## config.mk

```make
export PLATFORM = ihp-sg13g2
export DESIGN_NAME = out_port_buffer
export DESIGN_NICKNAME = d
export VERILOG_FILES = /design/src/rtl/cpu_pkg.sv /design/src/rtl/out_buf_ram.sv /design/src/rtl/out_port_buffer.sv
export SDC_FILE = /design/constraint.sdc
export NUM_CORES = 1
export LEC_CHECK = 0
export BUFFER_PORTS_ARGS = -buffer_cell sg13g2_buf_2
export CAP_MARGIN = 30
export CORE_MARGIN = 18
export CORE_UTILIZATION = 25
export DETAILED_ROUTE_END_ITERATION = 6
export GPL_ROUTABILITY_DRIVEN = 0
export MAX_ROUTING_LAYER = Metal4
export PLACE_DENSITY = 0.42
export SLEW_MARGIN = 40
export SYNTH_ARGS = -nofsm -noshare
export SYNTH_HDL_FRONTEND = slang
export SYNTH_SLANG_ARGS = --single-unit
```

## constraint.sdc

```tcl
create_clock -name clk -period 3.2 [get_ports clk]
set_clock_uncertainty 0.05 [all_clocks]
set_input_delay 0.32 -clock clk [delete_from_list [all_inputs] [get_ports clk]]
set_output_delay 0.32 -clock clk [all_outputs]
set_load 0.02 [all_outputs]
```

## src/rtl/cpu_pkg.sv

```systemverilog
// Shared CPU package: datapath width and output-buffer defaults used by
// cpu_top and out_port_buffer, plus the per-cycle buffer operation type.
package cpu_pkg;

    localparam int DATA_W        = 8;
    localparam int OUT_BUF_DEPTH = 8;

    // Operation the buffer performs in one cycle, encoded as {push, pop}.
    typedef enum logic [1:0] {
        BUF_IDLE = 2'b00,
        BUF_POP  = 2'b01,
        BUF_PUSH = 2'b10,
        BUF_BOTH = 2'b11
    } buf_op_e;

endpackage

```

## src/rtl/out_buf_ram.sv

```systemverilog
// DEPTH x DATA_W register array: one synchronous write port, one
// asynchronous read port, no reset.
module out_buf_ram #(
    parameter  int DATA_W = 8,
    parameter  int DEPTH  = 8,
    localparam int AW     = $clog2(DEPTH)
) (
    input  logic              clk,
    input  logic              we,
    input  logic [AW-1:0]     waddr,
    input  logic [DATA_W-1:0] wdata,
    input  logic [AW-1:0]     raddr,
    output logic [DATA_W-1:0] rdata
);

    logic [DATA_W-1:0] mem_q [DEPTH];

    // Synchronous write of the pushed value.
    // NOTE: storage is deliberately not reset; the pointers and count define
    // which entries are meaningful, so stale contents are never observed.
    always_ff @(posedge clk) begin
        if (we) begin
            mem_q[waddr] <= wdata;
        end
    end

    assign rdata = mem_q[raddr];

endmodule

```

## src/rtl/out_port_buffer.sv

```systemverilog
// Output-port buffer behind cpu_top: captures core OUT writes in a circular
// buffer and presents them show-ahead on a valid/ready interface, with a
// sticky flag for writes lost while full.
module out_port_buffer #(
    parameter int DATA_W = cpu_pkg::DATA_W,
    parameter int DEPTH  = cpu_pkg::OUT_BUF_DEPTH
) (
    input  logic                     clk,
    input  logic                     rst,
    input  logic                     wr_en,
    input  logic [DATA_W-1:0]        wr_data,
    output logic                     rd_valid,
    input  logic                     rd_ready,
    output logic [DATA_W-1:0]        rd_data,
    output logic [$clog2(DEPTH):0]   count,
    output logic                     full,
    output logic                     empty,
    output logic                     overflow,
    input  logic                     clr_ovf
);

    import cpu_pkg::*;

    localparam int            AW        = $clog2(DEPTH);
    localparam logic [AW:0]   DEPTH_CNT = (AW+1)'(DEPTH);

    logic [AW-1:0]     wr_ptr_q, wr_ptr_d;
    logic [AW-1:0]     rd_ptr_q, rd_ptr_d;
    logic [AW:0]       count_q,  count_d;
    logic              full_q,   full_d;
    logic              empty_q,  empty_d;
    logic              ovf_q,    ovf_d;

    logic              push, pop, drop;
    buf_op_e           op;
    logic [DATA_W-1:0] ram_rdata;

    // A full buffer still accepts a write when its head drains the same cycle.
    assign pop  = !empty_q && rd_ready;
    assign push = wr_en && (!full_q || pop);
    assign drop = wr_en && full_q && !pop;
    assign op   = buf_op_e'({push, pop});

    // Next-state pointers, occupancy and flags.
    // NOTE: every _d gets a default first so no path through the case can
    // leave a signal unassigned and infer a latch.
    always_comb begin
        wr_ptr_d = wr_ptr_q;
        rd_ptr_d = rd_ptr_q;
        count_d  = count_q;
        unique case (op)
            BUF_PUSH: begin
                wr_ptr_d = wr_ptr_q + 1'b1;
                count_d  = count_q + 1'b1;
            end
            BUF_POP: begin
                rd_ptr_d = rd_ptr_q + 1'b1;
                count_d  = count_q - 1'b1;
            end
            BUF_BOTH: begin
                wr_ptr_d = wr_ptr_q + 1'b1;
                rd_ptr_d = rd_ptr_q + 1'b1;
            end
            default: ;
        endcase
        full_d  = (count_d == DEPTH_CNT);
        empty_d = (count_d == '0);
        // A drop in the same cycle as a clear leaves the flag set.
        ovf_d   = drop ? 1'b1 : (clr_ovf ? 1'b0 : ovf_q);
    end

    // State registers; pointers wrap naturally at DEPTH (power of two).
    // NOTE: non-blocking assignments so every flop samples pre-edge values.
    always_ff @(posedge clk or posedge rst) begin
        if (rst) begin
            wr_ptr_q <= '0;
            rd_ptr_q <= '0;
            count_q  <= '0;
            full_q   <= 1'b0;
            empty_q  <= 1'b1;
            ovf_q    <= 1'b0;
        end else begin
            wr_ptr_q <= wr_ptr_d;
            rd_ptr_q <= rd_ptr_d;
            count_q  <= count_d;
            full_q   <= full_d;
            empty_q  <= empty_d;
            ovf_q    <= ovf_d;
        end
    end

    out_buf_ram #(
        .DATA_W (DATA_W),
        .DEPTH  (DEPTH)
    ) u_ram (
        .clk   (clk),
        .we    (push),
        .waddr (wr_ptr_q),
        .wdata (wr_data),
        .raddr (rd_ptr_q),
        .rdata (ram_rdata)
    );

    assign rd_valid = !empty_q;
    assign rd_data  = rd_valid ? ram_rdata : '0;
    assign count    = count_q;
    assign full     = full_q;
    assign empty    = empty_q;
    assign overflow = ovf_q;

endmodule

```

==> results.py, run 1 <==
metrics = {
    "critical_path": {
        "worstPathArrival_ns": 1.47,
        "startpoint_type": "register",
        "reg2reg_from": "empty$_DFF_PP1_",
        "path_class": "register to output pin",
        "endpoint_kind": "output pin",
        "r2r_cells": 4,
        "required_ns": 2.83,
        "r2r_setup_slack_ns": 1.65,
        "worstSetupStartpoint": "rd_ptr_q[0]$_DFFE_PP0P_",
        "worstPathMaxFanout": 8,
        "critical_path.endpoint": "rd_data[6]",
        "timing.rr.end": "u_ram.mem_q[3][5]$_DFFE_PP_",
    },
    "die": {
        "rows": 42,
        "io_pins": 29,
        "die-area_mm2": 0.0385,
        "die_x_um": 196,
        "dieHeight_um": 196,
        "start_util_pct": 25.3,
        "tapCellCount": 0,
        "core-area_mm2": 0.0254,
    },
    "synth": {
        "synth_top_area_share_pct": 58.8,
        "synth_largest_area_cell": "dfrbpq_1",
        "yosysMostFrequentCell": "dfrbpq_1",
        "yosys-top-cells-area": "dfrbpq_1 (59%), mux2_1 (19%), mux4_1 (9.5%)",
        "ys_warn_count": 1,
        "seq_area_frac_synth_pct": 58.8,
        "syn_inst": 244,
        "ys_ff_latch": 77,
        "avgSynthCellArea_um2": 26.3,
        "synth.distinct_cells": 25,
        "synthTopCellsByCount": "dfrbpq_1 (77), mux2_1 (66), mux4_1 (16), a21oi_1 (11), nand2_1 (9)",
        "synthFlopType": "dfrbpq_1",
        "syn_area_mm2": 0.00642,
    },
    "sta": {
        "grt_setup_unrepaired": "false",
        "period_minus_slack_ns": 1.84,
        "worst_pin_slew_ns": 0.753,
        "hold_violations": 0,
        "slew_violations": 0,
        "tns_ns": 0,
        "timing.final.crit_share_pct": 57.6,
        "finalSetupViolCount": 0,
        "maxSlewHeadroom_pct": 70.0,
        "clock.fmax_mhz": 543,
        "drv_fanout": 1,
    },
    "clock_tree": {
        "clk_latency_ns": 0.30,
        "cts_buffer_depth": 2,
        "clkSinkCount": 77,
        "clkSlewWorstSetupHoldPaths_ns": 0.03,
        "postCtsHoldBufs": 0,
        "htreeDepth": 4,
        "cts_resized": 0,
        "cts_root_buf": "buf_8",
        "cts_tree": "built",
        "cts_made_buffers": 17,
        "cts_setup_buffers": 0,
    },
    "grt": {
        "grt_use_total_pct": 5.82,
        "gr-total-overflow": 0,
        "grt_pass1_vias": 2353,
        "antenna_found_initial": 0,
        "grt_first_pass_wirelength_um": 17200,
        "grt_max_degree": 17,
    },
    "drt": {
        "num_vias": 2090,
        "wl_per_cell_um": 31.7,
        "wl_metal2_um": 5680,
        "via_per_inst": 5.89,
        "drtAntennaViolNets": 0,
        "first_pass_iters": 4,
        "drc_errors": 0,
        "wl_um": 11200,
        "drtIter0Drc": 97,
        "wl_metal3_um": 5420,
        "route.metal4.wl_um": 144,
        "top_layer_used": "Metal4",
    },
    "cells_and_area": {
        "n_antenna_cell": 0,
        "fin_cells": 355,
        "synthToLayoutAreaGrowth_pct": 22.8,
        "drive_above_1_share_pct": 13.8,
        "nets": 367,
        "post-route-util_pct": 31.1,
        "design_area_mm2": 0.00788,
    },
    "place": {
        "hpwl_um": 7830,
        "dp.cells": 335,
        "dpl_cell_area_mm2": 0.00712,
        "portBuffers": 28,
    },
    "hold_path": {
        "min_path_type": "input pin to register",
    },
    "flow_run": {
        "max_cap_viol_count": 0,
    },
    "outcome": {
        "status": "finished, violations left",
        "violations": "max-fanout violations",
    },
    "pwr": {
        "powerDensity_mw_per_mm2": 556,
        "vdd_drop_max_mv": 2.78,
        "leakagePower_uw": 1.14,
    },
}
==> registers in the layout (all words and copies together), names as in the netlist <==
| name | flops |
|---|---|
| overflow | 1 |
| rd_ptr_q | 3 |
| u_ram.mem_q | 64 |
| wr_ptr_q | 3 |
| count | 4 |
| full | 1 |
| empty | 1 |
==> power by group <==
group,total (uW),internal (uW),switching (uW)
clock,1070,750,318
sequential,2160,1960,202
combinational,1160,687,471
==> how the worst min path moves through the flow <==
stage                                     start                     endpoint  cells past startpoint
finish                                  clr_ovf         overflow$_DFFE_PP0P_                      2
global route                            clr_ovf         overflow$_DFFE_PP0P_                      2
CTS                                     clr_ovf         overflow$_DFFE_PP0P_                      2
detailed placement      wr_ptr_q[2]$_DFFE_PP0P_      wr_ptr_q[2]$_DFFE_PP0P_                      1
global placement        wr_ptr_q[2]$_DFFE_PP0P_      wr_ptr_q[2]$_DFFE_PP0P_                      1
floorplan           u_ram.mem_q[5][0]$_DFFE_PP_  u_ram.mem_q[5][0]$_DFFE_PP_                      1
==> worst max-delay path, stage by stage, from the launching register on <==
cell      delay, ns
dfrbpq_1       0.22
buf_1          0.38
mux4_1         0.34
nand2b_1       0.05
a21oi_1        0.08
buf_2          0.11
==> cell families after synthesis <==
kind of cell           after synthesis  share of synthesized area [%]
AND/OR/NAND/NOR                     40                           6.30
multiplexers                        82                           28.2
buffers and inverters               18                           2.04
XOR/XNOR                            10                           2.26
AO/OA/AOI/OAI                       16                           2.35
other                                1                          0.113
flip-flops                          77                           58.8
==> cells in the final DEF (no fill, tap or decap), drive strengths merged, types with 4 or more instances in the layout <==
master   n
nand4    5
o21ai    4
mux2    66
tiehi   64
nand3    5
mux4    16
xnor2    8
dfrbpq  77
a21oi   11
inv      9
buf     57
nand2   10
nand2b   8
==> metrics by stage <==
stage                     hold slack, ns  power (uW)  worst slack (ns)
after global placement             0.227        3370              1.44
after detailed placement           0.228        3370              1.44
after CTS                         0.0915        4460              1.28
after global routing               0.105        4610              1.25
final                              0.112        4390              1.36
after floorplan                    0.249        3010              1.81
==> final cells by class <==
class                           instances  area [um2]
Fill cell                            1641       17500
Sequential cell                        77        3770
Multi-Input combinational cell        148        2510
Clock buffer                           17         749
Tie cell                               64         464
Timing Repair Buffer                   40         341
Inverter                                6        32.7
Clock inverter                          3        16.3
==> per-layer routing <==
layer / up-vias / GRT usage, %
Metal3: 21 / 7.26
Metal5: - / -
Metal1: 1129 / -
Metal4: 0 / 0
Metal2: 940 / 9.76
(Power assumes the default switching activity.)
==> run 2, diff against run 1 <==
--- a/config.mk
+++ b/config.mk
@@ -5,6 +5,7 @@
 export SDC_FILE = /design/constraint.sdc
 export NUM_CORES = 1
 export LEC_CHECK = 0
+export ABC_AREA = 1
 export BUFFER_PORTS_ARGS = -buffer_cell sg13g2_buf_2
 export CAP_MARGIN = 30
 export CORE_MARGIN = 18
@@ -12,7 +13,7 @@
 export DETAILED_ROUTE_END_ITERATION = 6
 export GPL_ROUTABILITY_DRIVEN = 0
 export MAX_ROUTING_LAYER = Metal4
-export PLACE_DENSITY = 0.42
+export PLACE_DENSITY = 0.44
 export SLEW_MARGIN = 40
 export SYNTH_ARGS = -nofsm -noshare
 export SYNTH_HDL_FRONTEND = slang
==> constraint.sdc (replaced) <==
create_clock -name clk -period 1.6 [get_ports clk]
set_clock_uncertainty 0.05 [all_clocks]
set_input_delay 0.16 -clock clk [delete_from_list [all_inputs] [get_ports clk]]
set_output_delay 0.16 -clock clk [all_outputs]
set_load 0.02 [all_outputs]
==> results.py, run 2 <==
metrics = {
    "outcome": {
        "status": "finished, violations left",
        "violations": "max-fanout violations",
    },
    "flow_run": {
        "max_cap_viol_count": 0,
    },
    "clock_tree": {
        "htreeDepth": 4,
        "clk_latency_ns": 0.30,
        "cts_root_buf": "buf_8",
        "cts_tree": "built",
        "clkSlewWorstSetupHoldPaths_ns": 0.03,
        "clkSinkCount": 77,
        "cts_made_buffers": 17,
        "cts_buffer_depth": 2,
    },
    "critical_path": {
        "reg2reg_from": "empty$_DFF_PP1_",
        "path_class": "register to output pin",
        "worstPathMaxFanout": 6,
        "startpoint_type": "register",
        "endpoint_kind": "output pin",
        "r2r_cells": 7,
        "worstPathArrival_ns": 1.26,
        "r2r_setup_slack_ns": 0.25,
        "timing.rr.end": "u_ram.mem_q[1][6]$_DFFE_PP_",
        "required_ns": 1.39,
    },
    "drt": {
        "wl_per_cell_um": 25.6,
        "drtAntennaViolNets": 0,
        "drtIter0Drc": 117,
        "drc_errors": 0,
        "wl_um": 13900,
        "first_pass_iters": 4,
        "via_per_inst": 5.61,
        "num_vias": 3046,
    },
    "sta": {
        "setup_slack_ns": 0.133,
        "hold_violations": 0,
        "tns_ns": 0,
        "finalSetupViolCount": 0,
        "grt_setup_unrepaired": "false",
        "maxSlewHeadroom_pct": 88.5,
        "worst_pin_slew_ns": 0.287,
        "timing.final.crit_share_pct": 91.7,
        "drv_fanout": 1,
        "period_minus_slack_ns": 1.47,
        "clock.fmax_mhz": 682,
        "slew_violations": 0,
    },
    "cells_and_area": {
        "largest-register": "u_ram.mem_q",
        "final_common_cell": "nand2_1",
        "synthToLayoutAreaGrowth_pct": 22.9,
        "post-route-util_pct": 31.2,
        "n_antenna_cell": 0,
        "drive_above_1_share_pct": 12.9,
        "design_area_mm2": 0.00829,
        "largest_reg_flops": 64,
        "nets": 555,
        "mostFrequentLayoutCells": "nand2_1 (84), dfrbpq_1 (76), o21ai_1 (67), tiehi (64), nand3_1 (42)",
    },
    "die": {
        "tapCellCount": 0,
        "dieHeight_um": 200,
        "die_x_um": 200,
        "core-area_mm2": 0.0266,
        "die-area_mm2": 0.0401,
        "start_util_pct": 25.4,
        "io_pins": 29,
        "rows": 43,
    },
    "synth": {
        "yosysMostFrequentCell": "nand2_1",
        "ys_ff_latch": 77,
        "yosys-top-cells-area": "dfrbpq_1 (56%), nand2_1 (9.0%), o21ai_1 (9.0%)",
        "ys_warn_count": 1,
        "seq_area_frac_synth_pct": 55.9,
        "synthFlopType": "dfrbpq_1",
        "synth.distinct_cells": 22,
        "avgSynthCellArea_um2": 16.4,
        "synthSimpleGateAreaFrac_pct": 24.8,
        "synth_xor_area_share_pct": 1.51,
        "muxShareOfSynthArea_pct": 0,
        "synth_compound_area_share_pct": 11.8,
        "syn_inst": 412,
        "synth_top_area_share_pct": 55.9,
        "syn_area_mm2": 0.00675,
        "synth_largest_area_cell": "dfrbpq_1",
        "synthTopCellsByCount": "nand2_1 (84), dfrbpq_1 (77), o21ai_1 (67), nand3_1 (42), nand2b_1 (34)",
        "synth_comb_area_leader": "simple AND/OR/NAND/NOR gates",
    },
    "pwr": {
        "leakagePower_uw": 1.18,
        "vdd_drop_max_mv": 17.1,
        "powerDensity_mw_per_mm2": 1040,
    },
    "place": {
        "dpl_cell_area_mm2": 0.00746,
        "portBuffers": 28,
        "hpwl_um": 10500,
        "pre_cts_ws_ns": 0.210,
    },
    "hold_path": {
        "hold_depth": 3,
        "min_path_type": "input pin to register",
        "holdPathEnd": "overflow$_DFFE_PP0P_",
        "min_from": "wr_en",
    },
    "grt": {
        "grt_pass1_vias": 3227,
        "gr-total-overflow": 0,
        "antenna_found_initial": 0,
        "grt_use_total_pct": 6.83,
        "grt_first_pass_wirelength_um": 21600,
        "grt_max_degree": 17,
    },
}
[run 2: changes by cell type after synthesis, sizes merged, moves of 8 or more]
cell | before | now
o21ai | 4 | 67
nand2 | 10 | 94
inv | 6 | 28
a22oi | 0 | 11
nand2b | 8 | 34
and3 | 0 | 8
nor2 | 2 | 11
nand3 | 5 | 42
mux4 | 16 | 0
mux2 | 66 | 0
[run 2: report_power, final]
group | total [uW] | switching (uW) | internal (uW)
Sequential | 4090 | 322 | 3770
Clock | 2140 | 637 | 1500
Combinational | 2410 | 1430 | 978
Total | 8650 | 2390 | 6250
[run 2: stage by stage]
step,cells,total power (uW),hold WS [ns]
floorplan,475,5690,0.214
global placement,519,6490,0.225
detailed placement,519,6500,0.229
CTS,542,8700,0.0328
global route,543,9140,0.0374
finish,543,8650,0.0540
[run 2: repair_timing]
action	in CTS	in global routing
hold buffers	1	0
endpoints found under the hold margin	1	0
setup endpoints to repair	8	7
resized for setup	4	6
pin swaps	1	1
gates cloned	0	0
setup buffers	2	1
[run 2: worst max-delay path by stage]
stage,startpoint,endpoint,slack (ns),cells past startpoint
floorplan,empty$_DFF_PP1_,u_ram.mem_q[1][5]$_DFFE_PP_,0.45,9
global placement,rd_ptr_q[0]$_DFFE_PP0P_,rd_data[7],0.16,7
detailed placement,rd_ptr_q[0]$_DFFE_PP0P_,rd_data[7],0.21,7
CTS,rd_ptr_q[0]$_DFFE_PP0P_,rd_data[4],0.001,7
global route,rd_ptr_q[0]$_DFFE_PP0P_,rd_data[0],0.01,7
finish,rd_ptr_q[0]$_DFFE_PP0P_,rd_data[4],0.13,7
[run 2: layout make-up]
class / count / area [um2]
Inverter: 28 / 156
Sequential cell: 77 / 3770
Clock buffer: 17 / 749
Timing Repair Buffer: 65 / 557
Clock inverter: 3 / 16.3
Fill cell: 1799 / 18300
Multi-Input combinational cell: 289 / 2580
Tie cell: 64 / 464
[run 2: metal layers]
| metal | wire [um] | GRT usage, % | up-vias |
|---|---|---|---|
| Metal1 | - | - | 1631 |
| Metal3 | 6720 | 8.56 | 24 |
| Metal4 | 89 | 0 | 0 |
| Metal5 | 0 | - | - |
| Metal2 | 7090 | 11.5 | 1391 |
[run 2: logic make-up after synthesis]
| family | after synthesis |
|---|---|
| other | 1 |
| AND/OR/NAND/NOR | 196 |
| AO/OA/AOI/OAI | 86 |
| buffers and inverters | 45 |
| XOR/XNOR | 7 |
| flip-flops | 77 |
[run 2: worst max-delay path, stage by stage (launching register included)]
cell and delay (ns):
dfrbpq_2 0.22, buf_1 0.12, buf_1 0.17, nand2b_1 0.08
nand3_1 0.05, nand3_1 0.09, and3_1 0.12, buf_2 0.11
==> run 3, diff against run 2 <==
--- a/config.mk
+++ b/config.mk
@@ -5,7 +5,6 @@
 export SDC_FILE = /design/constraint.sdc
 export NUM_CORES = 1
 export LEC_CHECK = 0
-export ABC_AREA = 1
 export BUFFER_PORTS_ARGS = -buffer_cell sg13g2_buf_2
 export CAP_MARGIN = 30
 export CORE_MARGIN = 18
==> results.py, run 3 (synthesis gave the netlist of run 1 again) <==
metrics = {
    "sta": {
        "slew_violations": 0,
        "clock.fmax_mhz": 693,
        "tns_ns": 0,
        "worst_pin_slew_ns": 0.325,
        "timing.final.crit_share_pct": 90.2,
        "grt_setup_unrepaired": "false",
        "setup_slack_ns": 0.157,
        "drv_fanout": 1,
        "finalSetupViolCount": 0,
        "period_minus_slack_ns": 1.44,
        "hold_violations": 0,
        "maxSlewHeadroom_pct": 87.0,
    },
    "flow_run": {
        "max_cap_viol_count": 0,
    },
    "critical_path": {
        "r2r_cells": 4,
        "r2r_setup_slack_ns": 0.27,
        "startpoint_type": "register",
        "worstPathMaxFanout": 7,
        "path_class": "register to output pin",
        "reg2reg_from": "empty$_DFF_PP1_",
        "timing.rr.end": "u_ram.mem_q[5][5]$_DFFE_PP_",
        "required_ns": 1.39,
        "endpoint_kind": "output pin",
        "worstPathArrival_ns": 1.23,
    },
    "grt": {
        "grt_max_degree": 17,
        "grt_first_pass_wirelength_um": 16900,
        "grt_use_total_pct": 5.69,
        "antenna_found_initial": 0,
        "gr-total-overflow": 0,
        "grt_pass1_vias": 2364,
    },
    "die": {
        "die-area_mm2": 0.0385,
        "core-area_mm2": 0.0254,
        "rows": 42,
        "tapCellCount": 0,
        "dieHeight_um": 196,
        "start_util_pct": 25.3,
        "die_x_um": 196,
        "io_pins": 29,
    },
    "clock_tree": {
        "clkSlewWorstSetupHoldPaths_ns": 0.03,
        "htreeDepth": 4,
        "cts_tree": "built",
        "cts_root_buf": "buf_8",
        "clk_latency_ns": 0.29,
        "cts_buffer_depth": 2,
        "cts_made_buffers": 17,
        "clkSinkCount": 77,
    },
    "drt": {
        "num_vias": 2103,
        "via_per_inst": 5.79,
        "drtAntennaViolNets": 0,
        "drc_errors": 0,
        "first_pass_iters": 4,
        "drtIter0Drc": 84,
        "wl_per_cell_um": 30.5,
        "wl_um": 11100,
    },
    "cells_and_area": {
        "nets": 375,
        "drive_above_1_share_pct": 15.4,
        "design_area_mm2": 0.00798,
        "largest_reg_flops": 64,
        "mostFrequentLayoutCells": "dfrbpq_1 (76), mux2_1 (66), tiehi (64), buf_2 (32)",
        "n_antenna_cell": 0,
        "post-route-util_pct": 31.5,
        "final_common_cell": "dfrbpq_1",
        "largest-register": "u_ram.mem_q",
        "fin_cells": 363,
        "synthToLayoutAreaGrowth_pct": 24.4,
    },
    "pwr": {
        "vdd_drop_max_mv": 6.55,
        "powerDensity_mw_per_mm2": 1100,
        "leakagePower_uw": 1.14,
    },
    "hold_path": {
        "hold_depth": 3,
        "min_path_type": "input pin to register",
        "holdPathEnd": "overflow$_DFFE_PP0P_",
        "min_from": "wr_en",
    },
    "place": {
        "pre_cts_ws_ns": 0.260,
        "dp.cells": 342,
        "portBuffers": 28,
        "dpl_cell_area_mm2": 0.00719,
        "hpwl_um": 7780,
    },
    "outcome": {
        "violations": "max-fanout violations",
        "status": "finished, violations left",
    },
}
-- run 3: worst max path at each step --
stage	startpoint	cells after the start	endpoint
2_1_floorplan	empty$_DFF_PP1_	4	u_ram.mem_q[1][0]$_DFFE_PP_
3_3_place_gp	empty$_DFF_PP1_	4	u_ram.mem_q[5][5]$_DFFE_PP_
3_5_place_dp	empty$_DFF_PP1_	4	u_ram.mem_q[5][5]$_DFFE_PP_
4_1_cts	rd_ptr_q[0]$_DFFE_PP0P_	5	rd_data[0]
5_1_grt	rd_ptr_q[1]$_DFFE_PP0P_	5	rd_data[0]
6_report	rd_ptr_q[0]$_DFFE_PP0P_	5	rd_data[3]
-- run 3: final cells by class --
type	count	area, um2
fill	1627	17400
sequential	77	3770
multi-input combinational	148	2510
clock buffer	17	749
tie	64	464
timing repair buffer	48	439
inverter	6	32.7
clock inverter	3	16.3
-- run 3: repair_timing --
| action | 4_1_cts | 5_1_grt |
|---|---|---|
| setup buffers | 0 | 0 |
| endpoints found under the setup margin | 7 | 7 |
| gates resized for setup | 0 | 3 |
| hold buffers | 1 | 0 |
| endpoints found under the hold margin | 1 | 0 |
-- run 3: power breakdown --
group | switching (uW) | internal, uW
clock | 644 | 1500
combinational | 942 | 1400
sequential | 418 | 3920
total | 2000 | 6810
-- run 3: worst max-delay path: stages (launching register included) --
cell	delay (ns)
dfrbpq_2	0.27
buf_4	0.19
mux4_1	0.25
nand2_1	0.05
a21oi_1	0.07
buf_2	0.11
-- run 3: through the flow --
stage | hold WS [ns] | total power [uW]
after detailed placement | 0.230 | 6720
after global placement | 0.226 | 6700
final | 0.0361 | 8820
after floorplan | 0.184 | 6020
after CTS | 0.0156 | 8900
after global routing | 0.0145 | 9240
-- run 3: routing by layer --
layer / vias up / part of all wire (%) / track usage [%] / routed length (um)
Metal5: - / 0 / - / 0
Metal4: 0 / 0.48 / 0 / 53
Metal3: 10 / 49 / 7.32 / 5400
Metal2: 944 / 51 / 9.27 / 5600
Metal1: 1149 / - / - / -
